==> src/rtl/uart_rx_multi_if.sv <==
// Receive-buffer read port of uart_rx_multi.
//   rx_read     : pop the head entry (ignored when the buffer is empty)
//   rx_data     : head data, LSB-aligned, unused MSBs zero
//   rx_valid    : buffer not empty
//   parity_err  : parity-error tag of the head entry
//   framing_err : framing-error tag of the head entry
// master = receiver side, slave = register block side.
interface uart_rx_multi_if;
    logic       rx_read;
    logic [7:0] rx_data;
    logic       rx_valid;
    logic       parity_err;
    logic       framing_err;

    modport master (
        input  rx_read,
        output rx_data, rx_valid, parity_err, framing_err
    );
    modport slave (
        output rx_read,
        input  rx_data, rx_valid, parity_err, framing_err
    );
endinterface

==> src/rtl/uart_rx_multi.sv <==
// Oversampling UART receiver: 3-sample majority glitch filter, 5..8 data bits, optional
// parity, 1 or 2 stop bits, framing/parity/overflow/break detection, tagged receive buffer.
// Ports:
//   clk, reset_n          : clock, synchronous active-low reset
//   baud_clock            : one-clk enable at OVERSAMPLE x baud rate
//   rx                    : serial line, idle high
//   data_bits, parity_en, odd_n_even, two_stop : frame format
//   clear_overflow, clear_break : clear the sticky flags
//   rd                    : buffer read port (see uart_rx_multi_if)
//   overflow, break_det   : sticky error flags
//   rx_idle               : receiver state machine is idle
// Build option: define UART_RX_MULTI_FIFO_EN for a FIFO_DEPTH-entry circular buffer;
// otherwise a single holding register is used.
module uart_rx_multi #(
    parameter int unsigned OVERSAMPLE = 16,
    parameter int unsigned FIFO_DEPTH = 4
) (
    input  logic                   clk,
    input  logic                   reset_n,
    input  logic                   baud_clock,
    input  logic                   rx,
    input  logic [1:0]             data_bits,
    input  logic                   parity_en,
    input  logic                   odd_n_even,
    input  logic                   two_stop,
    input  logic                   clear_overflow,
    input  logic                   clear_break,
    uart_rx_multi_if.master        rd,
    output logic                   overflow,
    output logic                   break_det,
    output logic                   rx_idle
);
    localparam int unsigned TickW = $clog2(OVERSAMPLE);
    localparam logic [TickW-1:0] TickHalf = TickW'(OVERSAMPLE / 2 - 1);
    localparam logic [TickW-1:0] TickLast = TickW'(OVERSAMPLE - 1);

    typedef enum logic [2:0] {
        StIdle, StStart, StData, StParity, StStop1, StStop2, StBrkWait
    } state_e;

    state_e           state_q, state_d;
    logic [2:0]       samples_q;
    logic [TickW-1:0] tick_q, tick_d;
    logic [3:0]       bit_q, bit_d;
    logic [7:0]       data_q, data_d;
    logic             acc_q, acc_d;     // running XOR of data bits
    logic             nz_q, nz_d;       // any 1 seen in data/parity (break qualifier)
    logic             perr_q, perr_d;
    logic             ferr_q, ferr_d;
    logic             overflow_q, break_q;

    logic             rx_f, centre, last_bit;
    logic             commit, commit_ferr, brk_set;
    logic [9:0]       word;

    assign rx_f = (samples_q[0] & samples_q[1]) | (samples_q[0] & samples_q[2]) |
                  (samples_q[1] & samples_q[2]);
    assign centre   = baud_clock && (tick_q == TickLast);
    assign last_bit = bit_q == ({2'b00, data_bits} + 4'd4);
    assign word     = {commit_ferr, perr_q, data_q};

    always_comb begin
        state_d     = state_q;
        tick_d      = tick_q;
        bit_d       = bit_q;
        data_d      = data_q;
        acc_d       = acc_q;
        nz_d        = nz_q;
        perr_d      = perr_q;
        ferr_d      = ferr_q;
        commit      = 1'b0;
        commit_ferr = ferr_q;
        brk_set     = 1'b0;
        if (baud_clock) begin
            tick_d = (tick_q == TickLast) ? '0 : tick_q + 1'b1;
        end
        unique case (state_q)
            StIdle: begin
                if (baud_clock && !rx_f) begin
                    tick_d  = '0;
                    state_d = StStart;
                end
            end
            StStart: begin
                if (baud_clock && (tick_q == TickHalf)) begin
                    if (!rx_f) begin
                        state_d = StData;
                        tick_d  = '0;
                        bit_d   = '0;
                        data_d  = '0;
                        acc_d   = 1'b0;
                        nz_d    = 1'b0;
                        perr_d  = 1'b0;
                        ferr_d  = 1'b0;
                    end else begin
                        state_d = StIdle;
                    end
                end
            end
            StData: begin
                if (centre) begin
                    data_d[bit_q[2:0]] = rx_f;
                    acc_d = acc_q ^ rx_f;
                    nz_d  = nz_q | rx_f;
                    bit_d = bit_q + 4'd1;
                    if (last_bit) begin
                        state_d = parity_en ? StParity : StStop1;
                    end
                end
            end
            StParity: begin
                if (centre) begin
                    perr_d  = acc_q ^ rx_f ^ odd_n_even;
                    nz_d    = nz_q | rx_f;
                    state_d = StStop1;
                end
            end
            StStop1: begin
                if (centre) begin
                    ferr_d = ~rx_f;
                    if (!nz_q && !rx_f) begin
                        brk_set = 1'b1;
                        state_d = StBrkWait;
                    end else if (two_stop) begin
                        state_d = StStop2;
                    end else begin
                        // Return at the stop-bit centre for half a bit of resync margin.
                        commit      = 1'b1;
                        commit_ferr = ~rx_f;
                        state_d     = StIdle;
                    end
                end
            end
            StStop2: begin
                if (centre) begin
                    commit      = 1'b1;
                    commit_ferr = ferr_q | ~rx_f;
                    ferr_d      = commit_ferr;
                    state_d     = StIdle;
                end
            end
            StBrkWait: begin
                if (baud_clock && rx_f) begin
                    state_d = StIdle;
                end
            end
            default: state_d = StIdle;
        endcase
    end

    always_ff @(posedge clk) begin
        if (!reset_n) begin
            state_q   <= StIdle;
            samples_q <= 3'b111;
            tick_q    <= '0;
            bit_q     <= '0;
            data_q    <= '0;
            acc_q     <= 1'b0;
            nz_q      <= 1'b0;
            perr_q    <= 1'b0;
            ferr_q    <= 1'b0;
        end else begin
            state_q <= state_d;
            if (baud_clock) begin
                samples_q <= {rx, samples_q[2:1]};
            end
            tick_q <= tick_d;
            bit_q  <= bit_d;
            data_q <= data_d;
            acc_q  <= acc_d;
            nz_q   <= nz_d;
            perr_q <= perr_d;
            ferr_q <= ferr_d;
        end
    end

    // Receive buffer
    logic       valid, full, pop, ovf_set;
    logic [9:0] head;

`ifdef UART_RX_MULTI_FIFO_EN
    localparam int unsigned AddrW = $clog2(FIFO_DEPTH);

    logic [9:0]       mem_q [FIFO_DEPTH];
    logic [AddrW-1:0] wr_ptr_q, rd_ptr_q;
    logic [AddrW:0]   count_q;
    logic             push;

    assign valid = count_q != '0;
    assign full  = count_q == (AddrW + 1)'(FIFO_DEPTH);
    assign pop   = rd.rx_read && valid;
    // A same-cycle pop frees the slot before the write.
    assign push  = commit && (!full || pop);
    assign head  = mem_q[rd_ptr_q];

    always_ff @(posedge clk) begin
        if (!reset_n) begin
            wr_ptr_q <= '0;
            rd_ptr_q <= '0;
            count_q  <= '0;
        end else begin
            if (push) begin
                wr_ptr_q <= wr_ptr_q + 1'b1;
            end
            if (pop) begin
                rd_ptr_q <= rd_ptr_q + 1'b1;
            end
            if (push && !pop) begin
                count_q <= count_q + 1'b1;
            end else if (pop && !push) begin
                count_q <= count_q - 1'b1;
            end
        end
    end

    always_ff @(posedge clk) begin
        if (push) begin
            mem_q[wr_ptr_q] <= word;
        end
    end
`else
    logic [9:0] hold_q;
    logic       full_q;
    logic       write;

    assign valid = full_q;
    assign full  = full_q;
    assign pop   = rd.rx_read && full_q;
    assign write = commit && (!full_q || pop);
    assign head  = hold_q;

    always_ff @(posedge clk) begin
        if (!reset_n) begin
            hold_q <= '0;
            full_q <= 1'b0;
        end else begin
            if (write) begin
                hold_q <= word;
                full_q <= 1'b1;
            end else if (pop) begin
                full_q <= 1'b0;
            end
        end
    end
`endif

    assign ovf_set = commit && full && !pop;

    // Sticky flags: a set event wins over a coincident clear.
    always_ff @(posedge clk) begin
        if (!reset_n) begin
            overflow_q <= 1'b0;
            break_q    <= 1'b0;
        end else begin
            overflow_q <= ovf_set | (overflow_q & ~clear_overflow);
            break_q    <= brk_set | (break_q & ~clear_break);
        end
    end

    assign rd.rx_valid    = valid;
    assign rd.rx_data     = valid ? head[7:0] : 8'h00;
    assign rd.parity_err  = valid & head[8];
    assign rd.framing_err = valid & head[9];
    assign overflow       = overflow_q;
    assign break_det      = break_q;
    assign rx_idle        = state_q == StIdle;
endmodule

==> src/flat_wrapper.sv <==
// flat-port wrapper written by rule: the top's interface ports become plain ports
module uart_rx_multi_flat 
#(
    parameter int unsigned OVERSAMPLE = 16,
    parameter int unsigned FIFO_DEPTH = 4
)
  (clk, reset_n, baud_clock, rx, data_bits, parity_en, odd_n_even, two_stop, clear_overflow, clear_break, overflow, break_det, rx_idle, rd_rx_read, rd_rx_data, rd_rx_valid, rd_parity_err, rd_framing_err);
  uart_rx_multi_if rd_i ();
  input  logic clk;
  input  logic reset_n;
  input  logic baud_clock;
  input  logic rx;
  input  logic [1:0] data_bits;
  input  logic parity_en;
  input  logic odd_n_even;
  input  logic two_stop;
  input  logic clear_overflow;
  input  logic clear_break;
  output logic overflow;
  output logic break_det;
  output logic rx_idle;
  input wire logic [$bits(rd_i.rx_read)-1:0] rd_rx_read;
  output wire logic [$bits(rd_i.rx_data)-1:0] rd_rx_data;
  output wire logic [$bits(rd_i.rx_valid)-1:0] rd_rx_valid;
  output wire logic [$bits(rd_i.parity_err)-1:0] rd_parity_err;
  output wire logic [$bits(rd_i.framing_err)-1:0] rd_framing_err;
  assign rd_i.rx_read = rd_rx_read;
  assign rd_rx_data = rd_i.rx_data;
  assign rd_rx_valid = rd_i.rx_valid;
  assign rd_parity_err = rd_i.parity_err;
  assign rd_framing_err = rd_i.framing_err;
  uart_rx_multi #(.OVERSAMPLE(OVERSAMPLE), .FIFO_DEPTH(FIFO_DEPTH)) u_core (.clk(clk), .reset_n(reset_n), .baud_clock(baud_clock), .rx(rx), .data_bits(data_bits), .parity_en(parity_en), .odd_n_even(odd_n_even), .two_stop(two_stop), .clear_overflow(clear_overflow), .clear_break(clear_break), .rd(rd_i), .overflow(overflow), .break_det(break_det), .rx_idle(rx_idle));
endmodule
==> config.mk <==
export PLATFORM = ihp-sg13g2
export DESIGN_NAME = uart_rx_multi_flat
export DESIGN_NICKNAME = d
export VERILOG_FILES = /design/src/rtl/uart_rx_multi_if.sv /design/src/rtl/uart_rx_multi.sv /design/src/flat_wrapper.sv
export SDC_FILE = /design/constraint.sdc
export NUM_CORES = 1
export LEC_CHECK = 0
export ABC_AREA = 1
export BUFFER_PORTS_ARGS = -buffer_cell sg13g2_buf_2
export CAP_MARGIN = 20
export CORE_MARGIN = 18
export CORE_UTILIZATION = 40
export DETAILED_ROUTE_END_ITERATION = 12
export PLACE_DENSITY_LB_ADDON = 0.12
export SLEW_MARGIN = 15
export SYNTH_ARGS = -nofsm -noshare
export SYNTH_HDL_FRONTEND = slang
export SYNTH_SLANG_ARGS = --single-unit
export TNS_END_PERCENT = 30
==> constraint.sdc <==
create_clock -name clk -period 1.3 [get_ports clk]
set_input_delay 0.195 -clock clk [delete_from_list [all_inputs] [get_ports clk]]
set_output_delay 0.195 -clock clk [all_outputs]
set_load 0.01 [all_outputs]
==> impl_results.md, run 1 <==
- Clk sinks: 39
- Synth top area cells: dfrbpq_1, nand2_1, nor2_1
- Power density cells: 637 nW/um^2
- Synthesized instance count: 323
- Largest net degree at the start of global routing: 9
- GPL Wtd Cong: 0.479
- Commonest non-fill, non-tap cells in the layout: nand2_1, nor2_1, tiehi
- Vias in the first global route: 2,178
- DP Wirelength: 5810 um
- Routed vias/inst: 5.00
- Fin Setup TNS: 0 ps
- Full die area: 19,500 um^2
- Fmax: 769 MHz
- Area share of the largest cell type after synthesis: 44.5%
- Critical Path Most Common Cell: nand2_2
- # Taps: 0
- Initial antenna violation count: 0
- Grt ovf: 0
- Crit path capture type: register
- Inserted Clock Buffers: 9
- Port Buffers: 25
- Global-route wire length before repair: 12,300 um
- Hold WC Path Type: in2reg
- WL/cell: 17.4 um
- Ant diodes: 0
- Clock slew at reported path FFs: 50 ps
- GRT Overall Usage: 5.52%
- Placed inst area: 4960 um^2
- # nets final: 435
- H-tree depth: 3
- Share of cells above drive strength 1: 20.1%
- Routed vias: 2,108
- Die H: 140 um
- Root buffer cell: buf_4
- Worst-skew pair later-pin latency: 230 ps
- CP cell instances: nand2_2 -> nor2b_2 -> nand3_1 -> buf_2 -> nor2b_2 -> nand3_1 -> nand2_2 -> nand2_2 -> buf_8 -> nand2_2 -> a21oi_2
- Drt drc: 0
- WS Path Type: reg2reg
- Startpoint types: register
- CP Data Arrival Time: 1400 ps
- Fillcell total: 650
- Placed instance count: 406
- Area grow syn2layout: 20.9%
- Tmin final: 1300 ps
- Router iterations before antenna repair: 4
- Max-cap viol count: 0
- Slew HR: 89.8%
- RSZ-0062 raised after global routing: yes
- CTS tree: built
- Netlist cell types: 25
- IO Count: 26
- Initial Util: 40.8%
- Pleak: 350 nW
- Design Area, Final: 5200 um^2
- CTS Buffer Depth: 2
- Fin. Hold Viols: 0
- Crit-path slowest cell: dfrbpq_2
- FF+latch count, synth: 39
- Average cell area after synthesis: 13.3 um^2
- Critical Path RT: 1400 ps
- Max Slew Vio Count: 0
- Mapped Area: 4300 um^2
- Least-Margin Pin Slew: 256 ps
- Critical path's largest stage delay: 200 ps
- Total power: 3.31 mW
- Peak VDD IR: 4890 uV
- Share of the core filled with cells: 49.4%
- Area of the core: 10,500 um^2
- Max-fanout violation count: 0
- Post-Route Skew: 9.26 ps
- Most used DFF post-synth: dfrbpq_1
- Final Non-Filler Cells: 422
- Sequential-to-total area share from yosys stat: 44.5%
- Final ANT Viol Nets: 0
- CP max FO: 8
- Setup Viol. Count Final: 0
- Largest area contributor in the netlist: dfrbpq_1
- Commonest non-fill, non-tap cell in the layout: nand2_1
- Ys Warns: 1
- Status: completed
- DRT Wirelength: 7350 um
- Cell Rows: 27
- DRT iter0 DRCs: 162
- Period Utilization, post-route: 100%
- CTS Hold Bufs: 0
- Die X: 140 um
-- final timing paths --
check,end,slack [ps],from,cells after the start
min reg2reg,u_core.head[7],300,u_core.head[7],2
max,u_core.head[2],0.1,u_core.tick_q[0],11
max reg2reg,u_core.head[2],0.1,u_core.tick_q[0],11
min,u_core.samples_q[2],180,rx,3
-- state kept, by name (all words and copies together) (netlist names) --
register and cells:
u_core.bit_q 4, u_core.nz_q 1, u_core.overflow 1, u_core.state_q 3
u_core.tick_q 4, u_core.rd.rx_valid 1, u_core.perr_q 1, u_core.ferr_q 1
u_core.head 10, u_core.break_det 1, u_core.data_q 8, u_core.samples_q 3
u_core.acc_q 1
-- cells in the mapped netlist, types with 2 or more instances --
| master | instances |
|---|---|
| xnor2_1 | 2 |
| nand2_1 | 71 |
| nor2b_1 | 8 |
| inv_1 | 39 |
| a21oi_2 | 10 |
| nand2b_1 | 11 |
| o21ai_1 | 7 |
| buf_4 | 2 |
| nor2b_2 | 2 |
| nand3_1 | 17 |
| buf_1 | 7 |
| a21oi_1 | 23 |
| nor2_1 | 44 |
| a22oi_1 | 3 |
| nand4_1 | 2 |
| dfrbpq_1 | 39 |
| nand2_2 | 14 |
| and2_1 | 2 |
| nor3_1 | 14 |
-- metal layers --
metal	routed length, um	global-route usage (%)	share of wire, %
Metal2	3860	13.4	53
Metal3	3360	9.18	46
Metal4	121	0	1.6
Metal5	0	0	0
-- through the flow --
stage | hold WS, ps | setup WS (ps)
CTS | 166 | -0.341
global route | 165 | -103
global placement | 295 | -6.96
detailed placement | 294 | -39.0
floorplan | 279 | 95.2
finish | 177 | 0.121
-- layout make-up --
cell class,count,area [um^2],area share [%]
multi-input cells,232,2050,39.5
flip-flops and latches,39,1910,36.8
repair buffers,63,599,11.5
tie cells,39,283,5.45
inverters,39,216,4.15
clock buffers,9,131,2.51
clock inverters,1,5.44,0.105
-- what timing repair did --
item,in CTS,in global routing
pin swaps,0,13
setup buffers,0,6
setup endpoints to repair,1,29
gates resized for setup,0,18
-- worst max-delay path: cells and delay by family (launching register included) --
family / cells / cell delay [ps]
AO/OA/AOI/OAI: 1 / 50
buffers and inverters: 2 / 230
flip-flops: 1 / 200
AND/OR/NAND/NOR: 8 / 670
-- kinds of logic after synthesis --
logic type | Yosys count | synth area share (%)
AOI/OAI and AO/OA | 43 | 10.5
DFF | 39 | 44.5
other | 1 | 0.169
xor gates and xnor gates | 3 | 1.01
and+or+nand+nor | 186 | 35.3
buffers and inverters | 51 | 8.61
-- power by group --
| part | total, mW | switching, mW | internal, mW |
|---|---|---|---|
| registers | 1.84 | 0.0570 | 1.78 |
| logic | 0.940 | 0.541 | 0.399 |
| clock network | 0.531 | 0.275 | 0.256 |
| total | 3.31 | 0.873 | 2.44 |
Note: power is estimated with default switching activity, not from simulation.
==> run 2: changes to the inputs <==
--- a/config.mk
+++ b/config.mk
@@ -8,7 +8,6 @@
 export ABC_AREA = 1
 export BUFFER_PORTS_ARGS = -buffer_cell sg13g2_buf_2
 export CAP_MARGIN = 20
-export CORE_MARGIN = 18
 export CORE_UTILIZATION = 40
 export DETAILED_ROUTE_END_ITERATION = 12
 export PLACE_DENSITY_LB_ADDON = 0.12
==> run 2 against run 1 <==
Critical path depth decreased by 1. Count of clock-buffer cells in the layout unchanged. Final cell count increased by 0.24%. Setup slack improved by 61 ps. Critical path type unchanged. Highest routed layer unchanged.
==> impl_results.md, run 2 (same netlist as run 1, synthesis figures left out) <==
- CTS tree: built (unchanged)
- Max-fanout violation count: 0 (unchanged)
- # nets final: 436 (was 435)
- DP Wirelength: 5870 um (was 5810 um)
- Fillcell total: 650 (unchanged)
- Setup slack at placement: -43.4 ps (was -39.0 ps)
- H-tree depth: 3 (unchanged)
- Period Utilization, post-route: 95.3% (was 100%)
- Drt drc: 0 (unchanged)
- Routed vias: 2,118 (was 2,108)
- Post-Route Skew: 9.55 ps (was 9.26 ps)
- IO Count: 26 (unchanged)
- Slew HR: 90.2% (was 89.8%)
- Tmin final: 1240 ps (was 1300 ps)
- Grt ovf: 0 (unchanged)
- Design Area, Final: 5190 um^2 (was 5200 um^2)
- Status: completed (unchanged)
- Reg2reg start: u_core.tick_q[0] (unchanged)
- Max-cap viol count: 0 (unchanged)
- Startpoint types: register (unchanged)
- Max Slew Vio Count: 0 (unchanged)
- Reg2reg setup slack: 60 ps (was 0.1 ps)
- Power density cells: 636 nW/um^2 (was 637 nW/um^2)
- WS Path Type: reg2reg (unchanged)
- CP Data Arrival Time: 1340 ps (was 1400 ps)
- Reg2Reg Depth: 10 (was 11)
- Cell Rows: 27 (unchanged)
- Ant diodes: 0 (unchanged)
- CTS Buffer Depth: 2 (unchanged)
- Worst-skew pair later-pin latency: 230 ps (about the same)
- Full die area: 19,200 um^2 (was 19,500 um^2)
- Worst r2r dst: u_core.bit_q[3] (was u_core.head[2])
- WL/cell: 17.6 um (was 17.4 um)
- Port Buffers: 25 (unchanged)
- Crit path capture type: register (unchanged)
- GRT Overall Usage: 5.59% (was 5.52%)
- Pleak: 351 nW (was 350 nW)
- Die X: 139 um (was 140 um)
- # Taps: 0 (unchanged)
- Fin. Hold Viols: 0 (unchanged)
- Global-route wire length before repair: 12,400 um (was 12,300 um)
- Routed vias/inst: 5.01 (was 5.00)
- Share of cells above drive strength 1: 19.1% (was 20.1%)
- Commonest non-fill, non-tap cell in the layout: nand2_1 (unchanged)
- RSZ-0062 raised after global routing: yes (unchanged)
- Root buffer cell: buf_4 (unchanged)
- Max FFs per register: 10 (unchanged)
- Commonest non-fill, non-tap cells in the layout: nand2_1, nor2_1, dfrbpq_1, tiehi, inv_1 (was nand2_1, nor2_1, tiehi)
- Initial Util: 40.8% (unchanged)
- Setup Viol. Count Final: 0 (unchanged)
- CP max FO: 5 (was 8)
- Worst setup margin: 61.2 ps (was 0.121 ps)
- Placed instance count: 409 (was 406)
- Final hold slack: 154 ps (was 177 ps)
- Placed inst area: 4980 um^2 (was 4960 um^2)
- Hold WC Path Type: in2reg (unchanged)
- CTS Hold Bufs: 0 (unchanged)
- Least-Margin Pin Slew: 245 ps (was 256 ps)
- DRT iter0 DRCs: 118 (was 162)
- DRT Wirelength: 7450 um (was 7350 um)
- Inserted Clock Buffers: 9 (unchanged)
- Final ANT Viol Nets: 0 (unchanged)
- Fmax: 807 MHz (was 769 MHz)
- Router iterations before antenna repair: 4 (unchanged)
- Peak VDD IR: 4440 uV (was 4890 uV)
- Hold Path Origin: reset_n (was rx)
- Initial antenna violation count: 0 (unchanged)
- Vias in the first global route: 2,168 (was 2,178)
- Die H: 139 um (was 140 um)
- Clock slew at reported path FFs: 40 ps (was 50 ps)
- Clk sinks: 39 (unchanged)
- Area of the core: 10,500 um^2 (unchanged)
- Area grow syn2layout: 20.9% (about the same)
- Worst Hold End: u_core.data_q[0] (was u_core.samples_q[2])
- Largest net degree at the start of global routing: 9 (unchanged)
- GPL Wtd Cong: 0.477 (was 0.479)
- Hold Crit Depth: 3 (unchanged)
- Final Non-Filler Cells: 423 (was 422)
- Critical Path RT: 1400 ps (about the same)
[run 2: per-layer routing]
layer | wire length, um | track usage (%) | part of all wire (%) | vias to the layer above
Metal3 | 3380 | 9.13 | 45 | 21
Metal4 | 126 | 0 | 1.7 | 0
Metal5 | 0 | 0 | 0 | -
Metal1 | - | - | - | 1203
Metal2 | 3940 | 13.8 | 53 | 894
[run 2: critical path: stages (launching register included)]
cell      delay (ps)
dfrbpq_1         190
nand2_2           70
nor2b_2           70
nand3_1           90
buf_4            110
nand2_1           40
nand2_2           60
nor2_2           130
buf_1            150
nand4_1          110
a21oi_1          100
[run 2: where the power goes]
| part | internal [mW] | switching (mW) |
|---|---|---|
| registers | 1.78 | 0.0597 |
| logic | 0.397 | 0.533 |
| clock network | 0.256 | 0.280 |
[run 2: timing repair]
action	4_1_cts	5_1_grt
setup endpoints to repair	11	29
pin swaps	1	3
resized for setup	1	9
setup buffers	1	3
[run 2: area by class of cell]
type | count | area [um^2] | area share [%]
Clock buffer | 9 | 131 | 2.51
Clock inverter | 1 | 5.44 | 0.105
Inverter | 39 | 218 | 4.19
Multi-Input combinational cell | 232 | 2040 | 39.2
Sequential cell | 39 | 1910 | 36.8
Tie cell | 39 | 283 | 5.45
Timing Repair Buffer | 64 | 611 | 11.8
[run 2: how the worst max path moves through the flow]
stage | startpoint | endpoint | slack (ps) | cells after the start
floorplan | baud_clock | u_core.head[0] | 100 | 11
global placement | u_core.state_q[0] | u_core.head[1] | -8 | 9
detailed placement | baud_clock | u_core.head[6] | -40 | 11
CTS | u_core.state_q[0] | u_core.head[6] | 20 | 11
global route | u_core.tick_q[0] | u_core.data_q[1] | -30 | 12
finish | u_core.tick_q[0] | u_core.bit_q[3] | 60 | 10
[run 2: metrics by stage]
step           power [mW]  utilization, %  TNS, ps
3_5_place_dp         2.75            47.3     -412
2_1_floorplan        2.49               -        0
6_report             3.31            49.3        0
3_3_place_gp         2.76            47.3    -52.1
4_1_cts              3.31            48.8        0
5_1_grt              3.51            49.3     -162
==> run 3: changes to the inputs <==
--- a/config.mk
+++ b/config.mk
@@ -11,6 +11,7 @@
 export CORE_UTILIZATION = 40
 export DETAILED_ROUTE_END_ITERATION = 12
 export PLACE_DENSITY_LB_ADDON = 0.12
+export SETUP_SLACK_MARGIN = 0.15
 export SLEW_MARGIN = 15
 export SYNTH_ARGS = -nofsm -noshare
 export SYNTH_HDL_FRONTEND = slang
==> run 3 against run 2 <==
Fmax grew 4.9%. Register-to-register slack improved by 60 ps. Cell area up 1.8%. Final cell count up 0.95%. Flip-flop and latch count did not move. Utilization increased by 0.90 points. Power rose by 3.1%. Non-clock buffer count grew 4. Setup slack gained 58 ps. Critical path type unchanged. Largest cell class unchanged. Largest power group unchanged.
==> impl_results.md, run 3 (same netlist as run 1, synthesis figures left out) <==
- Share of cells above drive strength 1: 22.2% (was 19.1%)
- CP top delay family: simple AND/OR/NAND/NOR gates (unchanged)
- # Taps: 0 (unchanged)
- Port Buffers: 25 (unchanged)
- WS Path Type: reg2reg (unchanged)
- Critical Path Most Common Cell: nand2_2 (unchanged)
- GPL Wtd Cong: 0.468 (was 0.477)
- Design Area, Final: 5290 um^2 (was 5190 um^2)
- Fillcell total: 654 (was 650)
- Full die area: 19,200 um^2 (unchanged)
- Share of the core filled with cells: 50.2% (was 49.3%)
- Slew HR: 90.0% (was 90.2%)
- WL/cell: 17.2 um (was 17.6 um)
- Tmin final: 1180 ps (was 1240 ps)
- Largest net degree at the start of global routing: 9 (unchanged)
- Startpoint types: register (unchanged)
- CP bufs+invs: 2 (unchanged)
- Worst-skew pair later-pin latency: 230 ps (about the same)
- Worst r2r dst: u_core.data_q[2] (was u_core.bit_q[3])
- Ant diodes: 0 (unchanged)
- Area of the core: 10,500 um^2 (unchanged)
- Critical path's largest stage delay: 190 ps (about the same)
- DP Wirelength: 5840 um (was 5870 um)
- Fmax: 847 MHz (was 807 MHz)
- Initial Util: 40.8% (unchanged)
- CP Capture Point: u_core.data_q[2] (was u_core.bit_q[3])
- Final ANT Viol Nets: 0 (unchanged)
- Placed inst area: 5000 um^2 (was 4980 um^2)
- Status: completed (unchanged)
- Fin Setup TNS: 0 ps (unchanged)
- Setup Viol. Count Final: 0 (unchanged)
- Clock slew at reported path FFs: 40 ps (about the same)
- Pleak: 345 nW (was 351 nW)
- DRT iter0 DRCs: 140 (was 118)
- Inserted Clock Buffers: 9 (unchanged)
- Router iterations before antenna repair: 4 (unchanged)
- Reg2reg start: u_core.tick_q[0] (unchanged)
- Critical Path RT: 1410 ps (was 1400 ps)
- CP cell instances: nand2_2 -> nor2b_2 -> buf_1 -> nand3_1 -> nand2_2 -> nand2_2 -> nor2_2 -> buf_8 -> nand3_1 -> nand2b_1 -> nand2_1 -> nor2_1 (was nand2_2 -> nor2b_2 -> nand3_1 -> buf_4 -> nand2_1 -> nand2_2 -> nor2_2 -> buf_1 -> nand4_1 -> a21oi_1)
- Fin. Hold Viols: 0 (unchanged)
- CP max FO: 7 (was 5)
- Setup slack at placement: 18.2 ps (was -43.4 ps)
- Crit-path slowest cell: dfrbpq_2 (was dfrbpq_1)
- Peak VDD IR: 12,100 uV (was 4440 uV)
- Root buffer cell: buf_4 (unchanged)
- Routed vias/inst: 4.91 (was 5.01)
- Final hold slack: 184 ps (was 154 ps)
- Crit path capture type: register (unchanged)
- Cell Rows: 27 (unchanged)
- Post-Route Skew: 6.19 ps (was 9.55 ps)
- Max Slew Vio Count: 0 (unchanged)
- Routed vias: 2,097 (was 2,118)
- Commonest non-fill, non-tap cell in the layout: nand2_1 (unchanged)
- CP Data Arrival Time: 1290 ps (was 1340 ps)
- CTS tree: built (unchanged)
- Clk sinks: 39 (unchanged)
- Launch point of the worst path: u_core.tick_q[0] (unchanged)
- Drt drc: 0 (unchanged)
- CTS Buffer Depth: 2 (unchanged)
- H-tree depth: 3 (unchanged)
- Least-Margin Pin Slew: 252 ps (was 245 ps)
- DRT Wirelength: 7330 um (was 7450 um)
- Worst setup margin: 119 ps (was 61.2 ps)
- Die H: 139 um (unchanged)
- Global-route wire length before repair: 12,500 um (was 12,400 um)
- IO Count: 26 (unchanged)
- Commonest non-fill, non-tap cells in the layout: nand2_1, nor2_1, tiehi (was nand2_1, nor2_1, dfrbpq_1, tiehi, inv_1)
- Reg2Reg Depth: 12 (was 10)
- Vias in the first global route: 2,200 (was 2,168)
- Max-fanout violation count: 0 (unchanged)
- # nets final: 440 (was 436)
- GRT Overall Usage: 5.61% (was 5.59%)
- Max-cap viol count: 0 (unchanged)
- RSZ-0062 raised after global routing: yes (unchanged)
- Period Utilization, post-route: 90.8% (was 95.3%)
- Max FFs per register: 10 (unchanged)
- Die X: 139 um (unchanged)
- Initial antenna violation count: 0 (unchanged)
- Hold WC Path Type: in2reg (unchanged)
- WP depth: 12 (was 10)
- Reg2reg setup slack: 120 ps (was 60 ps)
- Area grow syn2layout: 23.0% (was 20.9%)
- Power density cells: 644 nW/um^2 (was 636 nW/um^2)
- Grt ovf: 0 (unchanged)
-- run 3: cell types whose count changed in the layout (fill, tap and decap cells not counted), sizes merged --
cell,change
buf,+4
-- run 3: worst min path at each step --
stage	startpoint	to	slack (ps)	depth (start not counted)
after floorplan	u_core.data_q[7]	u_core.data_q[7]	280	2
after global placement	u_core.data_q[4]	u_core.head[4]	290	2
after detailed placement	u_core.data_q[2]	u_core.head[2]	290	2
after CTS	rx	u_core.samples_q[2]	170	3
after global routing	rx	u_core.samples_q[2]	170	3
final	rx	u_core.samples_q[2]	180	3
-- run 3: repair_timing --
action | 4_1_cts | 5_1_grt
pin swaps | 12 | 7
setup buffers | 4 | 1
hold buffers | 0 | 0
resized for setup | 6 | 22
setup endpoints to repair | 30 | 35
-- run 3: tightest hold or removal path, cell delays in order --
cell	delay [ps]
buf_2	50
a21oi_1	50
o21ai_1	40
-- run 3: metrics by stage --
step | cells | power, mW
floorplan | 361 | 2.49
global placement | 412 | 2.75
detailed placement | 412 | 2.76
CTS | 426 | 3.32
global route | 427 | 3.63
finish | 427 | 3.41
-- run 3: metal layers --
layer | wire, um | vias up | track usage, %
Metal1 | - | 1218 | -
Metal2 | 4100 | 864 | 14.1
Metal3 | 3150 | 15 | 8.96
Metal4 | 88 | 0 | 0
Metal5 | 0 | - | 0
-- run 3: final cells by class --
type	instances	area (um^2)	share of cell area, %
inverters	39	218	4.12
multi-input cells	232	2090	39.5
clock inverters	1	5.44	0.103
tie cells	39	283	5.35
repair buffers	68	651	12.3
clock buffers	9	131	2.47
flip-flops and latches	39	1910	36.2
-- run 3: power by group --
group | internal [mW] | switching (mW)
Clock | 0.256 | 0.278
Sequential | 1.78 | 0.0658
Combinational | 0.456 | 0.569
Total | 2.49 | 0.913
